**config.mk**
```make
export PLATFORM = asap7
export DESIGN_NAME = plab5_mcore_mem_req_net_adapter
export DESIGN_NICKNAME = d
export VERILOG_FILES = /design/src/rtl/plab5_mcore_mem_req_net_adapter.sv
export SDC_FILE = /design/constraint.sdc
export NUM_CORES = 1
export LEC_CHECK = 0
export BUFFER_PORTS_ARGS = -buffer_cell BUFx3_ASAP7_75t_R
export CAP_MARGIN = 20
export CORE_MARGIN = 1.5
export CORE_UTILIZATION = 35
export CORNER = TC
export CTS_BUF_LIST = BUFx8_ASAP7_75t_R BUFx16f_ASAP7_75t_R
export CTS_CLUSTER_DIAMETER = 5
export CTS_CLUSTER_SIZE = 28
export DETAILED_ROUTE_END_ITERATION = 8
export PLACE_DENSITY = 0.63
export SYNTH_ARGS = -nofsm -noshare
export SYNTH_HDL_FRONTEND = slang
export SYNTH_SLANG_ARGS = --single-unit
```
**constraint.sdc**
```tcl
# times in ps, capacitances in fF
create_clock -name clk -period 430 [get_ports clk]
set_clock_uncertainty 10 [all_clocks]
set_input_delay 21.5 -clock clk [delete_from_list [all_inputs] [get_ports clk]]
set_output_delay 21.5 -clock clk [all_outputs]
set_load 3 [all_outputs]
```
**src/rtl/plab5_mcore_mem_req_net_adapter.sv**
```systemverilog
// Memory-request to network adapter: buffers requests, stamps dest/src/sequence, limits in-flight count.
// Optional macro PLAB5_MCORE_MEM_NET_DOMAIN_TAG_EN prepends a latched domain bit to the control payload.
module plab5_mcore_mem_req_net_adapter #(
  parameter int p_net_src           = 0,
  parameter int p_num_banks         = 4,
  parameter int p_mem_opaque_nbits  = 8,
  parameter int p_mem_addr_nbits    = 32,
  parameter int p_mem_data_nbits    = 32,
  parameter int p_net_opaque_nbits  = 4,
  parameter int p_net_srcdest_nbits = 3,
  parameter int p_cacheline_nwords  = 4,
  parameter int p_queue_depth       = 2,
  parameter int p_max_outstanding   = 4,
`ifdef PLAB5_MCORE_MEM_NET_DOMAIN_TAG_EN
  localparam int c_tag_nbits = 1,
`else
  localparam int c_tag_nbits = 0,
`endif
  localparam int c_len_nbits  = $clog2(p_mem_data_nbits / 8),
  localparam int c_ctrl_nbits = 3 + p_mem_opaque_nbits + p_mem_addr_nbits + c_len_nbits,
  localparam int c_pay_nbits  = c_ctrl_nbits + c_tag_nbits,
  localparam int c_net_nbits  = c_pay_nbits + p_net_opaque_nbits + 2 * p_net_srcdest_nbits,
  localparam int c_msg_nbits  = c_ctrl_nbits + p_mem_data_nbits
) (
  input  logic                        clk,
  input  logic                        reset,
  input  logic                        domain,
  input  logic [c_msg_nbits-1:0]      mem_req_msg,
  input  logic                        mem_req_val,
  output logic                        mem_req_rdy,
  output logic [c_net_nbits-1:0]      net_msg_control,
  output logic [p_mem_data_nbits-1:0] net_msg_data,
  output logic                        net_val,
  input  logic                        net_rdy,
  input  logic                        resp_done,
  output logic [3:0]                  outstanding
);

  localparam int c_bank_nbits = (p_num_banks > 1) ? $clog2(p_num_banks) : 1;
  localparam int c_lsb        = 2 + $clog2(p_cacheline_nwords);
  localparam int c_ptr_nbits  = $clog2(p_queue_depth);
  localparam int c_cnt_nbits  = $clog2(p_queue_depth + 1);
  localparam int c_mo         = p_mem_opaque_nbits;
  localparam int c_ns         = p_net_srcdest_nbits;
  localparam int c_md         = p_mem_data_nbits;
  localparam int c_ma         = p_mem_addr_nbits;
  localparam logic [c_ns-1:0] c_src = c_ns'(p_net_src);

  typedef enum logic [1:0] {IDLE, SEND, STALL} state_t;

  logic [c_md-1:0]              w_data;
  logic [c_len_nbits-1:0]       w_len;
  logic [c_ma-1:0]              w_addr;
  logic [c_mo-1:0]              w_opq;
  logic [2:0]                   w_type;
  logic [c_ns-1:0]              w_dest;
  logic [c_mo-1:0]              w_new_opq;
  logic [c_net_nbits-1:0]       w_entry;
  logic                         w_enq;
  logic                         w_deq;
  logic [c_cnt_nbits-1:0]       w_count_next;
  logic [3:0]                   w_outs_next;
  state_t                       w_state_next;

  logic [c_net_nbits-1:0]       r_ctrl [p_queue_depth];
  logic [c_md-1:0]              r_data [p_queue_depth];
  logic [c_ptr_nbits-1:0]       r_head;
  logic [c_ptr_nbits-1:0]       r_tail;
  logic [c_cnt_nbits-1:0]       r_count;
  logic [p_net_opaque_nbits-1:0] r_seq;
  logic [3:0]                   r_outs;
  state_t                       r_state;

  function automatic logic [c_ptr_nbits-1:0] f_ptr_inc(input logic [c_ptr_nbits-1:0] p);
    return (p == c_ptr_nbits'(p_queue_depth - 1)) ? '0 : p + c_ptr_nbits'(1);
  endfunction

  assign w_data = mem_req_msg[c_md-1:0];
  assign w_len  = mem_req_msg[c_md +: c_len_nbits];
  assign w_addr = mem_req_msg[c_md + c_len_nbits +: c_ma];
  assign w_opq  = mem_req_msg[c_md + c_len_nbits + c_ma +: c_mo];
  assign w_type = mem_req_msg[c_md + c_len_nbits + c_ma + c_mo +: 3];

  // Requester id replaces the top opaque bits so responses can be routed back here.
  assign w_new_opq = {c_src, w_opq[c_mo-c_ns-1:0]};

  generate
    if (p_num_banks == 1) begin : g_one_bank
      assign w_dest = '0;
    end else begin : g_banks
      assign w_dest = c_ns'(w_addr[c_lsb +: c_bank_nbits]);
    end
  endgenerate

`ifdef PLAB5_MCORE_MEM_NET_DOMAIN_TAG_EN
  assign w_entry = {w_dest, c_src, r_seq, domain, w_type, w_new_opq, w_addr, w_len};
  logic w_unused;
  assign w_unused = &{1'b0, w_opq[c_mo-1 -: c_ns]};
`else
  assign w_entry = {w_dest, c_src, r_seq, w_type, w_new_opq, w_addr, w_len};
  logic w_unused;
  assign w_unused = &{1'b0, domain, w_opq[c_mo-1 -: c_ns]};
`endif

  assign mem_req_rdy     = !reset && (r_count != c_cnt_nbits'(p_queue_depth));
  assign net_val         = (r_state == SEND);
  assign net_msg_control = r_ctrl[r_head];
  assign net_msg_data    = r_data[r_head];
  assign outstanding     = r_outs;
  assign w_enq           = mem_req_val && mem_req_rdy;
  assign w_deq           = net_val && net_rdy;

  // State mirrors next-cycle occupancy and credit so net_val is a clean register decode.
  always_comb begin
    w_count_next = r_count;
    w_outs_next  = r_outs;
    w_state_next = IDLE;
    if (w_enq && !w_deq)
      w_count_next = r_count + c_cnt_nbits'(1);
    else if (w_deq && !w_enq)
      w_count_next = r_count - c_cnt_nbits'(1);
    if (w_deq && !resp_done)
      w_outs_next = r_outs + 4'd1;
    else if (!w_deq && resp_done && (r_outs != 4'd0))
      w_outs_next = r_outs - 4'd1;
    if (w_count_next != '0)
      w_state_next = (w_outs_next < 4'(p_max_outstanding)) ? SEND : STALL;
  end

  always_ff @(posedge clk) begin
    if (reset) begin
      r_head  <= '0;
      r_tail  <= '0;
      r_count <= '0;
      r_seq   <= '0;
      r_outs  <= '0;
      r_state <= IDLE;
    end else begin
      if (w_enq) begin
        r_tail <= f_ptr_inc(r_tail);
        r_seq  <= r_seq + p_net_opaque_nbits'(1);
      end
      if (w_deq)
        r_head <= f_ptr_inc(r_head);
      r_count <= w_count_next;
      r_outs  <= w_outs_next;
      r_state <= w_state_next;
    end
  end

  always_ff @(posedge clk) begin
    if (w_enq) begin
      r_ctrl[r_tail] <= w_entry;
      r_data[r_tail] <= w_data;
    end
  end

endmodule

```
==> results of run 1 <==
per-stage QoR:
stage	instance area (um2)	utilization (%)	worst slack [ps]
after floorplan	112	-	166
after detailed placement	126	40.2	100
final	155	49.6	8.25
after CTS	150	47.8	50.6
after global placement	126	40.2	102
after global routing	155	49.6	7.17
cells by family after synthesis:
kind of cell | after synthesis
AOI/OAI and AO/OA | 256
xor gates and xnor gates | 8
buffers and inverters | 155
DFF | 171
other | 1
and+or+nand+nor | 268
sequential cells by signal, summed over array words and instances (netlist names), named ones only:
| register | flops |
|---|---|
| r_ctrl | 92 |
| r_data | 64 |
| outstanding | 4 |
| r_seq | 4 |
| r_count | 2 |
| r_state | 2 |
| r_head | 1 |
| r_tail | 1 |
power groups by stage:
stage / Combinational, W / Sequential, W / Clock [W]
floorplan: 0.000666 / 0.000922 / 0
global placement: 0.000835 / 0.000935 / 0
detailed placement: 0.000837 / 0.000934 / 0
CTS: 0.000935 / 0.000922 / 0.000534
global route: 0.00100 / 0.000932 / 0.000548
finish: 0.000954 / 0.000920 / 0.000525
tightest hold or removal path, stage by stage:
cell and delay [ps]:
BUFx3_ASAP7_75t_R 17, AND4x1_ASAP7_75t_R 21, OAI21x1_ASAP7_75t_R 13, AOI221x1_ASAP7_75t_R 14, BUFx2_ASAP7_75t_R 18
area by class of cell:
cell class	count	share of cell area (%)
Tie cell	7	0.198
Clock buffer	22	4.18
Sequential cell	171	32.2
Tap cell	130	2.45
Multi-Input combinational cell	532	33.1
Timing Repair Buffer	482	24.9
Clock inverter	9	0.442
Inverter	92	2.62
layout by cell type (no fill, tap or decap), drive strengths merged, types with 3 or more instances in the layout:
cell    instances
AND2           12
AND3            5
AND4            5
AO21           80
BUF           504
DFFHQN        171
INV           101
NAND2         164
NOR2           75
OA21          163
OA211           3
OAI21           3
TIELO           7
XNOR2           7
routing by layer:
metal | up-vias | track usage (%)
M7 | - | 0
M6 | 0 | 0
M5 | 0 | 2.37
M4 | 129 | 2.37
M3 | 299 | 11.8
M2 | 4254 | 13.2
M1 | 3603 | -
what timing repair did:
action / 4_1_cts / 5_1_grt
endpoints found under the hold margin: 163 / 51
gates resized for setup: 0 / 0
hold buffers: 229 / 75
worst min path at each step:
stage / startpoint / end / cells past startpoint
floorplan: reset / r_count[1] / 1
global placement: reset / r_count[1] / 2
finish: net_rdy / r_count[1] / 5
global route: net_rdy / r_count[1] / 5
CTS: mem_req_msg[20] / r_data[1][20] / 2
detailed placement: reset / r_count[1] / 2
==> impl_metrics.py, run 1 <==
metrics = {
    "routing": {
        "m4RoutedLength_um": 125,
        "drt.antenna.violating_nets": 0,
        "wl_m3_um": 1030,
        "highest-signal-layer": "M5",
        "routed_via_density": 5.73,
        "drt_wl_total_um": 2200,
        "count_of_unresolved_drc_violations_after_routing": 0,
        "detailedRoute.firstPassIterationCount": 2,
        "starting_drt_drc_count": 119,
        "wl_per_cell_um": 1.52,
        "route.layer.m2.wl_um": 916,
        "vias": 8285,
    },
    "pwr": {
        "p_leak_nw": 138,
        "p_sw_w": 0.000710,
        "peakVddDrop_uv": 3910,
        "power_per_cell_area_mw_per_mm2": 15500,
        "combPwrFrac_pct": 39.8,
        "report.power.total_w": 0.00240,
        "internal_power_w": 0.00169,
        "clockPowerShare_pct": 21.9,
        "pwr-share-seq_pct": 38.4,
        "power_switching_share_pct": 29.6,
    },
    "clock_tree": {
        "numCtsBuffers": 17,
        "cts-htree-levels": 4,
        "root_buffer": "BUFx8_ASAP7_75t_R",
        "cts_setup_buffers": 0,
        "cts_max_path_buffers": 2,
        "clk-insertion-delay-late_ps": 79,
        "tritoncts": "done",
        "clkSlewWorstSetupHoldPaths_ps": 15,
        "tritoncts_num_sinks": 171,
    },
    "placed_design": {
        "globalplace.congestion": 0.530,
        "dp.final_hpwl_um": 1440,
        "post-place-cells": 1110,
        "portBuffers": 164,
    },
    "synthesis": {
        "synth_ff_type": "DFFHQNx1_ASAP7_75t_R",
        "synth_compound_area_share_pct": 23.5,
        "average_cell_area_after_synthesis_um2": 0.130,
        "fraction_of_post_synthesis_cell_area_in_the_top_cell_type_by_area_pct": 44.6,
        "largest_family_of_logic_cells_by_synthesized_area": "compound AO/OA/AOI/OAI gates",
        "synth.distinct_cells": 34,
        "synth.most_common_cell": "DFFHQNx1_ASAP7_75t_R",
        "yosys_register_bits": 171,
        "synth.yosys.seq_area_share_pct": 44.6,
        "yosys-top-cells-area": "DFFHQNx1_ASAP7_75t_R, OA21x2_ASAP7_75t_R, NAND2x1_ASAP7_75t_R",
        "synth_warnings": 1,
        "synth-simple-area-share_pct": 21.2,
        "synth-adder-area-share_pct": 0,
        "synth_top_cell_by_area": "DFFHQNx1_ASAP7_75t_R",
        "mappedNetlistArea_um2": 112,
        "fraction_of_synthesized_cell_area_in_xor_and_xnor_cells_pct": 1.15,
        "syn-instance-count": 859,
        "yosys-top-cells-count": "DFFHQNx1_ASAP7_75t_R, NAND2x1_ASAP7_75t_R, OA21x2_ASAP7_75t_R",
        "synth-async-reset-ratio_pct": 0,
    },
    "global_route": {
        "first_global_vias": 7629,
        "grt_use_total_pct": 6.07,
        "grt_start_max_net_pins": 91,
        "grt_first_pass_wirelength_um": 3490,
        "overflow_after_grt": 0,
    },
    "cells_and_area": {
        "drive_gt1_share_pct": 57.3,
        "layoutNonFillerInstCount": 1445,
        "fin_nets": 1386,
        "multi_input_area_um2": 51.2,
        "antenna_diode_count": 0,
        "syn_to_final_growth_pct": 38.5,
        "final-seq-area_um2": 49.9,
        "nFillCells": 1578,
    },
    "floorplanning": {
        "initial_util_pct": 35.8,
        "floorplan.rows": 65,
        "floorplan.die.width_um": 20.9,
        "die_area_um2": 436,
        "placeable_core_region_um2": 313,
        "die_h_um": 20.9,
        "ioPinCount": 176,
    },
    "critical_path": {
        "cp_top_family": "flip-flops",
        "cp.arrival_ps": 390,
        "regToRegStartpoint": "r_count[0]",
        "path_max_fanout": 90,
        "cp-endpoint": "net_msg_control[15]",
        "critPathKind": "reg -> out",
        "cell_breakdown_of_the_critical_path": "BUFx24 > NAND2x1 > OA21x2 > BUFx3",
        "start_kind": "flop",
        "worst_path_max_delay_cell": "DFFHQNx3_ASAP7_75t_R",
        "critical_path.n_buffers_inverters": 2,
        "path_depth": 4,
        "required_ps": 399,
        "critical_path.reg2reg.endpoint": "r_ctrl[0][11]",
        "reg2reg_depth": 7,
        "reg2reg_setup_slack_ps": 66,
        "kind_of_end_point_of_the_critical_path": "output port",
        "cpPeakStageDelay_ps": 104,
    },
    "sta": {
        "total_setup_violations_reported_at_the_end_of_the_flow": 0,
        "min_period_over_period_pct": 98.1,
        "max_slew_margin_pct": 36.4,
        "report.final.slew_viol_count": 0,
        "maxClockFrequency_mhz": 2370,
        "slew_worst_pin_ps": 204,
        "timing.final.hold_violations": 0,
        "setup_tns_ps": 0,
        "worst_hold_slack_ps": 3.08,
        "finalWorstPathRequiredPeriod_ps": 422,
        "rsz0062_at_grt": "false",
    },
    "flow_run": {
        "timing.max_cap.violations": 0,
    },
    "min_path": {
        "worst_hold_path_type": "in -> reg",
    },
    "outcome": {
        "result_of_the_run": "finished, final reports clean",
    },
}
Power figures use the tool's default switching activity.
==> run 2, diff against run 1 <==
Settings changed: SETUP_SLACK_MARGIN set to 40.0.
Clock period 430 ps to 455 ps, I/O delays scaled along.
==> run 2 against run 1 <==
  * Critical endpoint is now net_msg_control[52]
  * Critical path depth unchanged
  * Register-to-register slack improved by 33 ps
  * Core utilization increased by 0.14 points
  * Sequential power decreased by 5.0%
  * Flip-flop and latch count unchanged
  * Die area unchanged
  * Global-route usage increased by 0.15 points
  * Largest cell class unchanged
==> impl_metrics.py, run 2 (synthesis gave the netlist of run 1 again) <==
metrics = {
    "critical_path": {
        "cp.arrival_ps": 354,
        "kind_of_end_point_of_the_critical_path": "output port",
        "path_max_fanout": 39,
        "critPathKind": "reg -> out",
        "start_kind": "flop",
        "required_ps": 422,
    },
    "sta": {
        "report.final.slew_viol_count": 0,
        "finalWorstPathRequiredPeriod_ps": 386,
        "total_setup_violations_reported_at_the_end_of_the_flow": 0,
        "slew_worst_pin_ps": 150,
        "min_period_over_period_pct": 84.9,
        "setup_tns_ps": 0,
        "rsz0062_at_grt": "false",
        "worst_hold_slack_ps": 1.44,
        "maxClockFrequency_mhz": 2590,
        "max_slew_margin_pct": 53.0,
        "timing.final.hold_violations": 0,
    },
    "routing": {
        "wl_per_cell_um": 1.55,
        "drt.antenna.violating_nets": 0,
        "count_of_unresolved_drc_violations_after_routing": 0,
        "detailedRoute.firstPassIterationCount": 4,
        "routed_via_density": 5.68,
        "drt_wl_total_um": 2250,
        "vias": 8226,
        "starting_drt_drc_count": 129,
    },
    "clock_tree": {
        "tritoncts_num_sinks": 171,
        "tritoncts": "done",
        "root_buffer": "BUFx8_ASAP7_75t_R",
        "clkSlewWorstSetupHoldPaths_ps": 14,
        "cts-htree-levels": 4,
        "numCtsBuffers": 17,
        "cts_max_path_buffers": 2,
        "clk-insertion-delay-late_ps": 80,
    },
    "floorplanning": {
        "placeable_core_region_um2": 313,
        "die_h_um": 20.9,
        "ioPinCount": 176,
        "floorplan.die.width_um": 20.9,
        "floorplan.rows": 65,
        "initial_util_pct": 35.8,
        "die_area_um2": 436,
    },
    "pwr": {
        "report.power.total_w": 0.00230,
        "peakVddDrop_uv": 4000,
        "p_leak_nw": 138,
        "power_per_cell_area_mw_per_mm2": 14800,
    },
    "global_route": {
        "overflow_after_grt": 0,
        "grt_first_pass_wirelength_um": 3580,
        "grt_start_max_net_pins": 54,
        "first_global_vias": 7837,
        "grt_use_total_pct": 6.22,
    },
    "cells_and_area": {
        "fin_nets": 1389,
        "final_core_utilization_pct": 49.7,
        "syn_to_final_growth_pct": 38.9,
        "max_reg_flops": 92,
        "most-common-layout-cells": "BUFx2_ASAP7_75t_R, BUFx3_ASAP7_75t_R, DFFHQNx1_ASAP7_75t_R",
        "layout.cells.most_common": "BUFx2_ASAP7_75t_R",
        "antenna_diode_count": 0,
        "reg.largest.list": "r_ctrl x92, r_data x64",
        "nFillCells": 1537,
        "regMostFlops": "r_ctrl",
        "final-seq-area_um2": 49.9,
        "multi_input_area_um2": 51.2,
        "drive_gt1_share_pct": 57.4,
    },
    "placed_design": {
        "dp.final_hpwl_um": 1480,
        "portBuffers": 164,
        "globalplace.congestion": 0.536,
    },
    "min_path": {
        "worst_hold_path_type": "in -> reg",
    },
    "flow_run": {
        "timing.max_cap.violations": 0,
    },
    "outcome": {
        "result_of_the_run": "finished, final reports clean",
    },
}
-- run 2: cell count changes in the layout (fill, tap and decap cells not counted), sizes merged --
cell and change:
INV -2, BUF +6
-- run 2: area by class of cell --
class | instances | share of cell area (%)
Clock inverter | 7 | 0.347
Multi-Input combinational cell | 532 | 33.0
Tap cell | 130 | 2.44
Sequential cell | 171 | 32.1
Timing Repair Buffer | 485 | 24.7
Tie cell | 7 | 0.197
Inverter | 92 | 2.62
Clock buffer | 25 | 4.60
-- run 2: stage by stage --
| stage | worst slack [ps] | cells | cell area [um2] |
|---|---|---|---|
| floorplan | 191 | 865 | 112 |
| global placement | 117 | 1114 | 126 |
| detailed placement | 116 | 1114 | 126 |
| CTS | 72.4 | 1376 | 150 |
| global route | 60.8 | 1449 | 155 |
| finish | 68.7 | 1449 | 155 |
-- run 2: where the power goes --
group	leakage, nW	internal (W)	total [W]	switching, W
clock network	11.7	0.000335	0.000525	0.000190
logic	87.6	0.000547	0.000900	0.000353
registers	39.0	0.000743	0.000874	0.000131
-- run 2: final timing paths --
check / endpoint / from / slack [ps] / cells after the start
worst max-delay path: net_msg_control[52] / flop / 69 / 4
worst max register to register: r_data[1][1] / r_count[1] / 99 / 7
worst min register to register: r_ctrl[1][42] / r_ctrl[1][42] / 55 / 2
worst min-delay path: r_tail / reset / 1 / 5
-- run 2: repair_timing --
action                     in CTS  in global routing
hold buffers                  230                 73
hold endpoints to repair      163                 49
setup buffers                   0                  0
setup endpoints to repair       0                  0
resized for setup               0                  0
-- run 2: critical path: stages, from the launching register on --
cell and delay (ps):
DFFHQNx3_ASAP7_75t_R 124, BUFx6f_ASAP7_75t_R 54, NAND2x1_ASAP7_75t_R 23, OA21x2_ASAP7_75t_R 27, BUFx3_ASAP7_75t_R 22
-- run 2: metal layers --
metal	GRT usage, %	vias up	wire length [um]
M1	-	3610	-
M2	13.0	4218	932
M3	12.5	278	1080
M4	2.56	120	141
M5	2.18	0	98
M6	0	0	0
M7	0	-	0
==> run 3, diff against run 2 <==
Clock period 455 ps to 380 ps, I/O delays scaled along.
==> run 3 against run 2 <==
  * Critical path depth up 1
  * Register-to-register slack worse by 51 ps
  * Global-route usage hardly changed
  * Critical endpoint unchanged
  * Setup slack got worse by 32 ps
  * Count of clock-buffer cells in the layout decreased by 3
  * Sequential power is 19% higher
==> impl_metrics.py, run 3 (synthesis gave the netlist of run 1 again) <==
metrics = {
    "sta": {
        "total_setup_violations_reported_at_the_end_of_the_flow": 0,
        "slew_worst_pin_ps": 117,
        "rsz0062_at_grt": "false",
        "finalWorstPathRequiredPeriod_ps": 343,
        "min_period_over_period_pct": 90.4,
        "worst_hold_slack_ps": 3.68,
        "maxClockFrequency_mhz": 2910,
        "report.final.slew_viol_count": 0,
        "max_slew_margin_pct": 63.5,
        "setup_tns_ps": 0,
        "timing.final.hold_violations": 0,
    },
    "global_route": {
        "global_route.usage.m3_pct": 12.6,
        "grt_start_max_net_pins": 89,
        "overflow_after_grt": 0,
        "m4_usage_pct": 2.41,
        "use_m2_pct": 13.1,
        "first_global_vias": 7816,
        "grt_first_pass_wirelength_um": 3590,
        "grt_most_used_layer": "M2",
        "grt_use_total_pct": 6.23,
    },
    "cells_and_area": {
        "max_reg_flops": 92,
        "most-common-layout-cells": "BUFx2_ASAP7_75t_R, BUFx3_ASAP7_75t_R, DFFHQNx1_ASAP7_75t_R",
        "reg.largest.list": "r_ctrl x92, r_data x64",
        "antenna_diode_count": 0,
        "layout.cells.most_common": "BUFx2_ASAP7_75t_R",
        "syn_to_final_growth_pct": 40.1,
        "final_area_um2": 157,
        "regMostFlops": "r_ctrl",
        "drive_gt1_share_pct": 58.2,
        "fin_nets": 1383,
    },
    "min_path": {
        "worst_hold_path_type": "in -> reg",
        "hold-path-cell-count": 5,
    },
    "routing": {
        "vias": 8290,
        "detailedRoute.firstPassIterationCount": 4,
        "m4RoutedLength_um": 146,
        "routed_via_density": 5.74,
        "wl_per_cell_um": 1.56,
        "route.layer.m2.wl_um": 919,
        "starting_drt_drc_count": 180,
        "drt.antenna.violating_nets": 0,
        "drt_wl_total_um": 2250,
        "count_of_unresolved_drc_violations_after_routing": 0,
        "wl_m3_um": 1080,
    },
    "flow_run": {
        "timing.max_cap.violations": 0,
    },
    "pwr": {
        "p_leak_nw": 141,
        "combPwrFrac_pct": 39.4,
        "p_sw_w": 0.000823,
        "internal_power_w": 0.00194,
        "peakVddDrop_uv": 4380,
        "pwr-share-seq_pct": 37.8,
        "power_per_cell_area_mw_per_mm2": 17600,
        "power_switching_share_pct": 29.8,
        "clockPowerShare_pct": 22.8,
    },
    "floorplanning": {
        "placeable_core_region_um2": 313,
        "floorplan.rows": 65,
        "initial_util_pct": 35.8,
        "ioPinCount": 176,
        "die_area_um2": 436,
        "floorplan.die.width_um": 20.9,
        "die_h_um": 20.9,
    },
    "critical_path": {
        "path_max_fanout": 54,
        "cp.arrival_ps": 314,
        "start_kind": "flop",
        "critPathKind": "reg -> out",
        "cell_breakdown_of_the_critical_path": "BUFx6f > BUFx16f > NAND2x2 > OA21x2 > BUFx6f",
        "kind_of_end_point_of_the_critical_path": "output port",
        "required_ps": 351,
        "cpPeakStageDelay_ps": 78,
        "path_depth": 5,
        "cp_top_family": "flip-flops",
        "path_common_cell": "BUFx6f_ASAP7_75t_R",
        "reg2reg_depth": 7,
        "critical_path.n_buffers_inverters": 3,
        "worst_path_max_delay_cell": "DFFHQNx3_ASAP7_75t_R",
    },
    "outcome": {
        "result_of_the_run": "finished, final reports clean",
    },
    "clock_tree": {
        "clkSlewWorstSetupHoldPaths_ps": 14,
        "tritoncts": "done",
        "tritoncts_num_sinks": 171,
        "cts-htree-levels": 4,
        "root_buffer": "BUFx8_ASAP7_75t_R",
        "cts_max_path_buffers": 2,
        "clk-insertion-delay-late_ps": 78,
        "numCtsBuffers": 17,
    },
    "placed_design": {
        "globalplace.congestion": 0.529,
        "dp.final_hpwl_um": 1440,
        "portBuffers": 164,
        "dpl_cell_area_um2": 126,
    },
}
## run 3: cell count changes in the layout (fill, tap and decap cells not counted), moves of 4 or more
cell,previous run,this run
BUFx2_ASAP7_75t_R,303,295
BUFx8_ASAP7_75t_R,6,2
NAND2x1_ASAP7_75t_R,164,152
NAND2x2_ASAP7_75t_R,0,12
## run 3: layout make-up
type | instances | area [um2]
Inverter | 92 | 4.07
Tap cell | 130 | 3.79
Tie cell | 7 | 0.306
Multi-Input combinational cell | 532 | 52.0
Clock inverter | 10 | 0.860
Sequential cell | 171 | 49.9
Clock buffer | 22 | 6.77
Timing Repair Buffer | 479 | 39.1
Fill cell | 1486 | 156
## run 3: what timing repair did
action	4_1_cts	5_1_grt
pin swaps	0	2
resized for setup	0	23
gates cloned	0	1
hold endpoints to repair	163	49
hold buffers	231	64
setup buffers	1	2
endpoints found under the setup margin	66	93
## run 3: routing by layer
metal	vias up	share of wire, %
M3	308	48
M2	4258	41
M1	3598	-
M4	126	6.5
M6	0	0
M5	0	4.6
M7	-	0
## run 3: power groups by stage
stage	registers, W	clock network, W	logic [W]
after detailed placement	0.00106	0	0.000950
final	0.00104	0.000628	0.00109
after global placement	0.00106	0	0.000948
after CTS	0.00104	0.000639	0.00106
after global routing	0.00106	0.000655	0.00114
after floorplan	0.00104	0	0.000754
## run 3: stage by stage
step	power (W)	utilization, %	std cells	worst slack [ps]
final	0.00276	50.1	1443	36.6
after global routing	0.00286	50.1	1443	27.3
after CTS	0.00273	48.1	1376	45.4
after detailed placement	0.00201	40.3	1112	52.3
after global placement	0.00201	40.3	1112	51.3
after floorplan	0.00180	-	865	116
## run 3: final timing paths
check | startpoint | to | slack, ps
hold reg to reg | r_ctrl[1][45] | r_ctrl[1][45] | 55
setup / recovery | flop | net_msg_control[52] | 37
hold / removal | mem_req_msg[46] | r_ctrl[0][14] | 4
setup reg to reg | r_count[1] | r_data[1][30] | 48
## run 3: worst min-delay path, stage by stage
cell	delay (ps)
BUFx2_ASAP7_75t_R	15
BUFx2_ASAP7_75t_R	17
BUFx3_ASAP7_75t_R	16
BUFx2_ASAP7_75t_R	18
AO21x1_ASAP7_75t_R	20
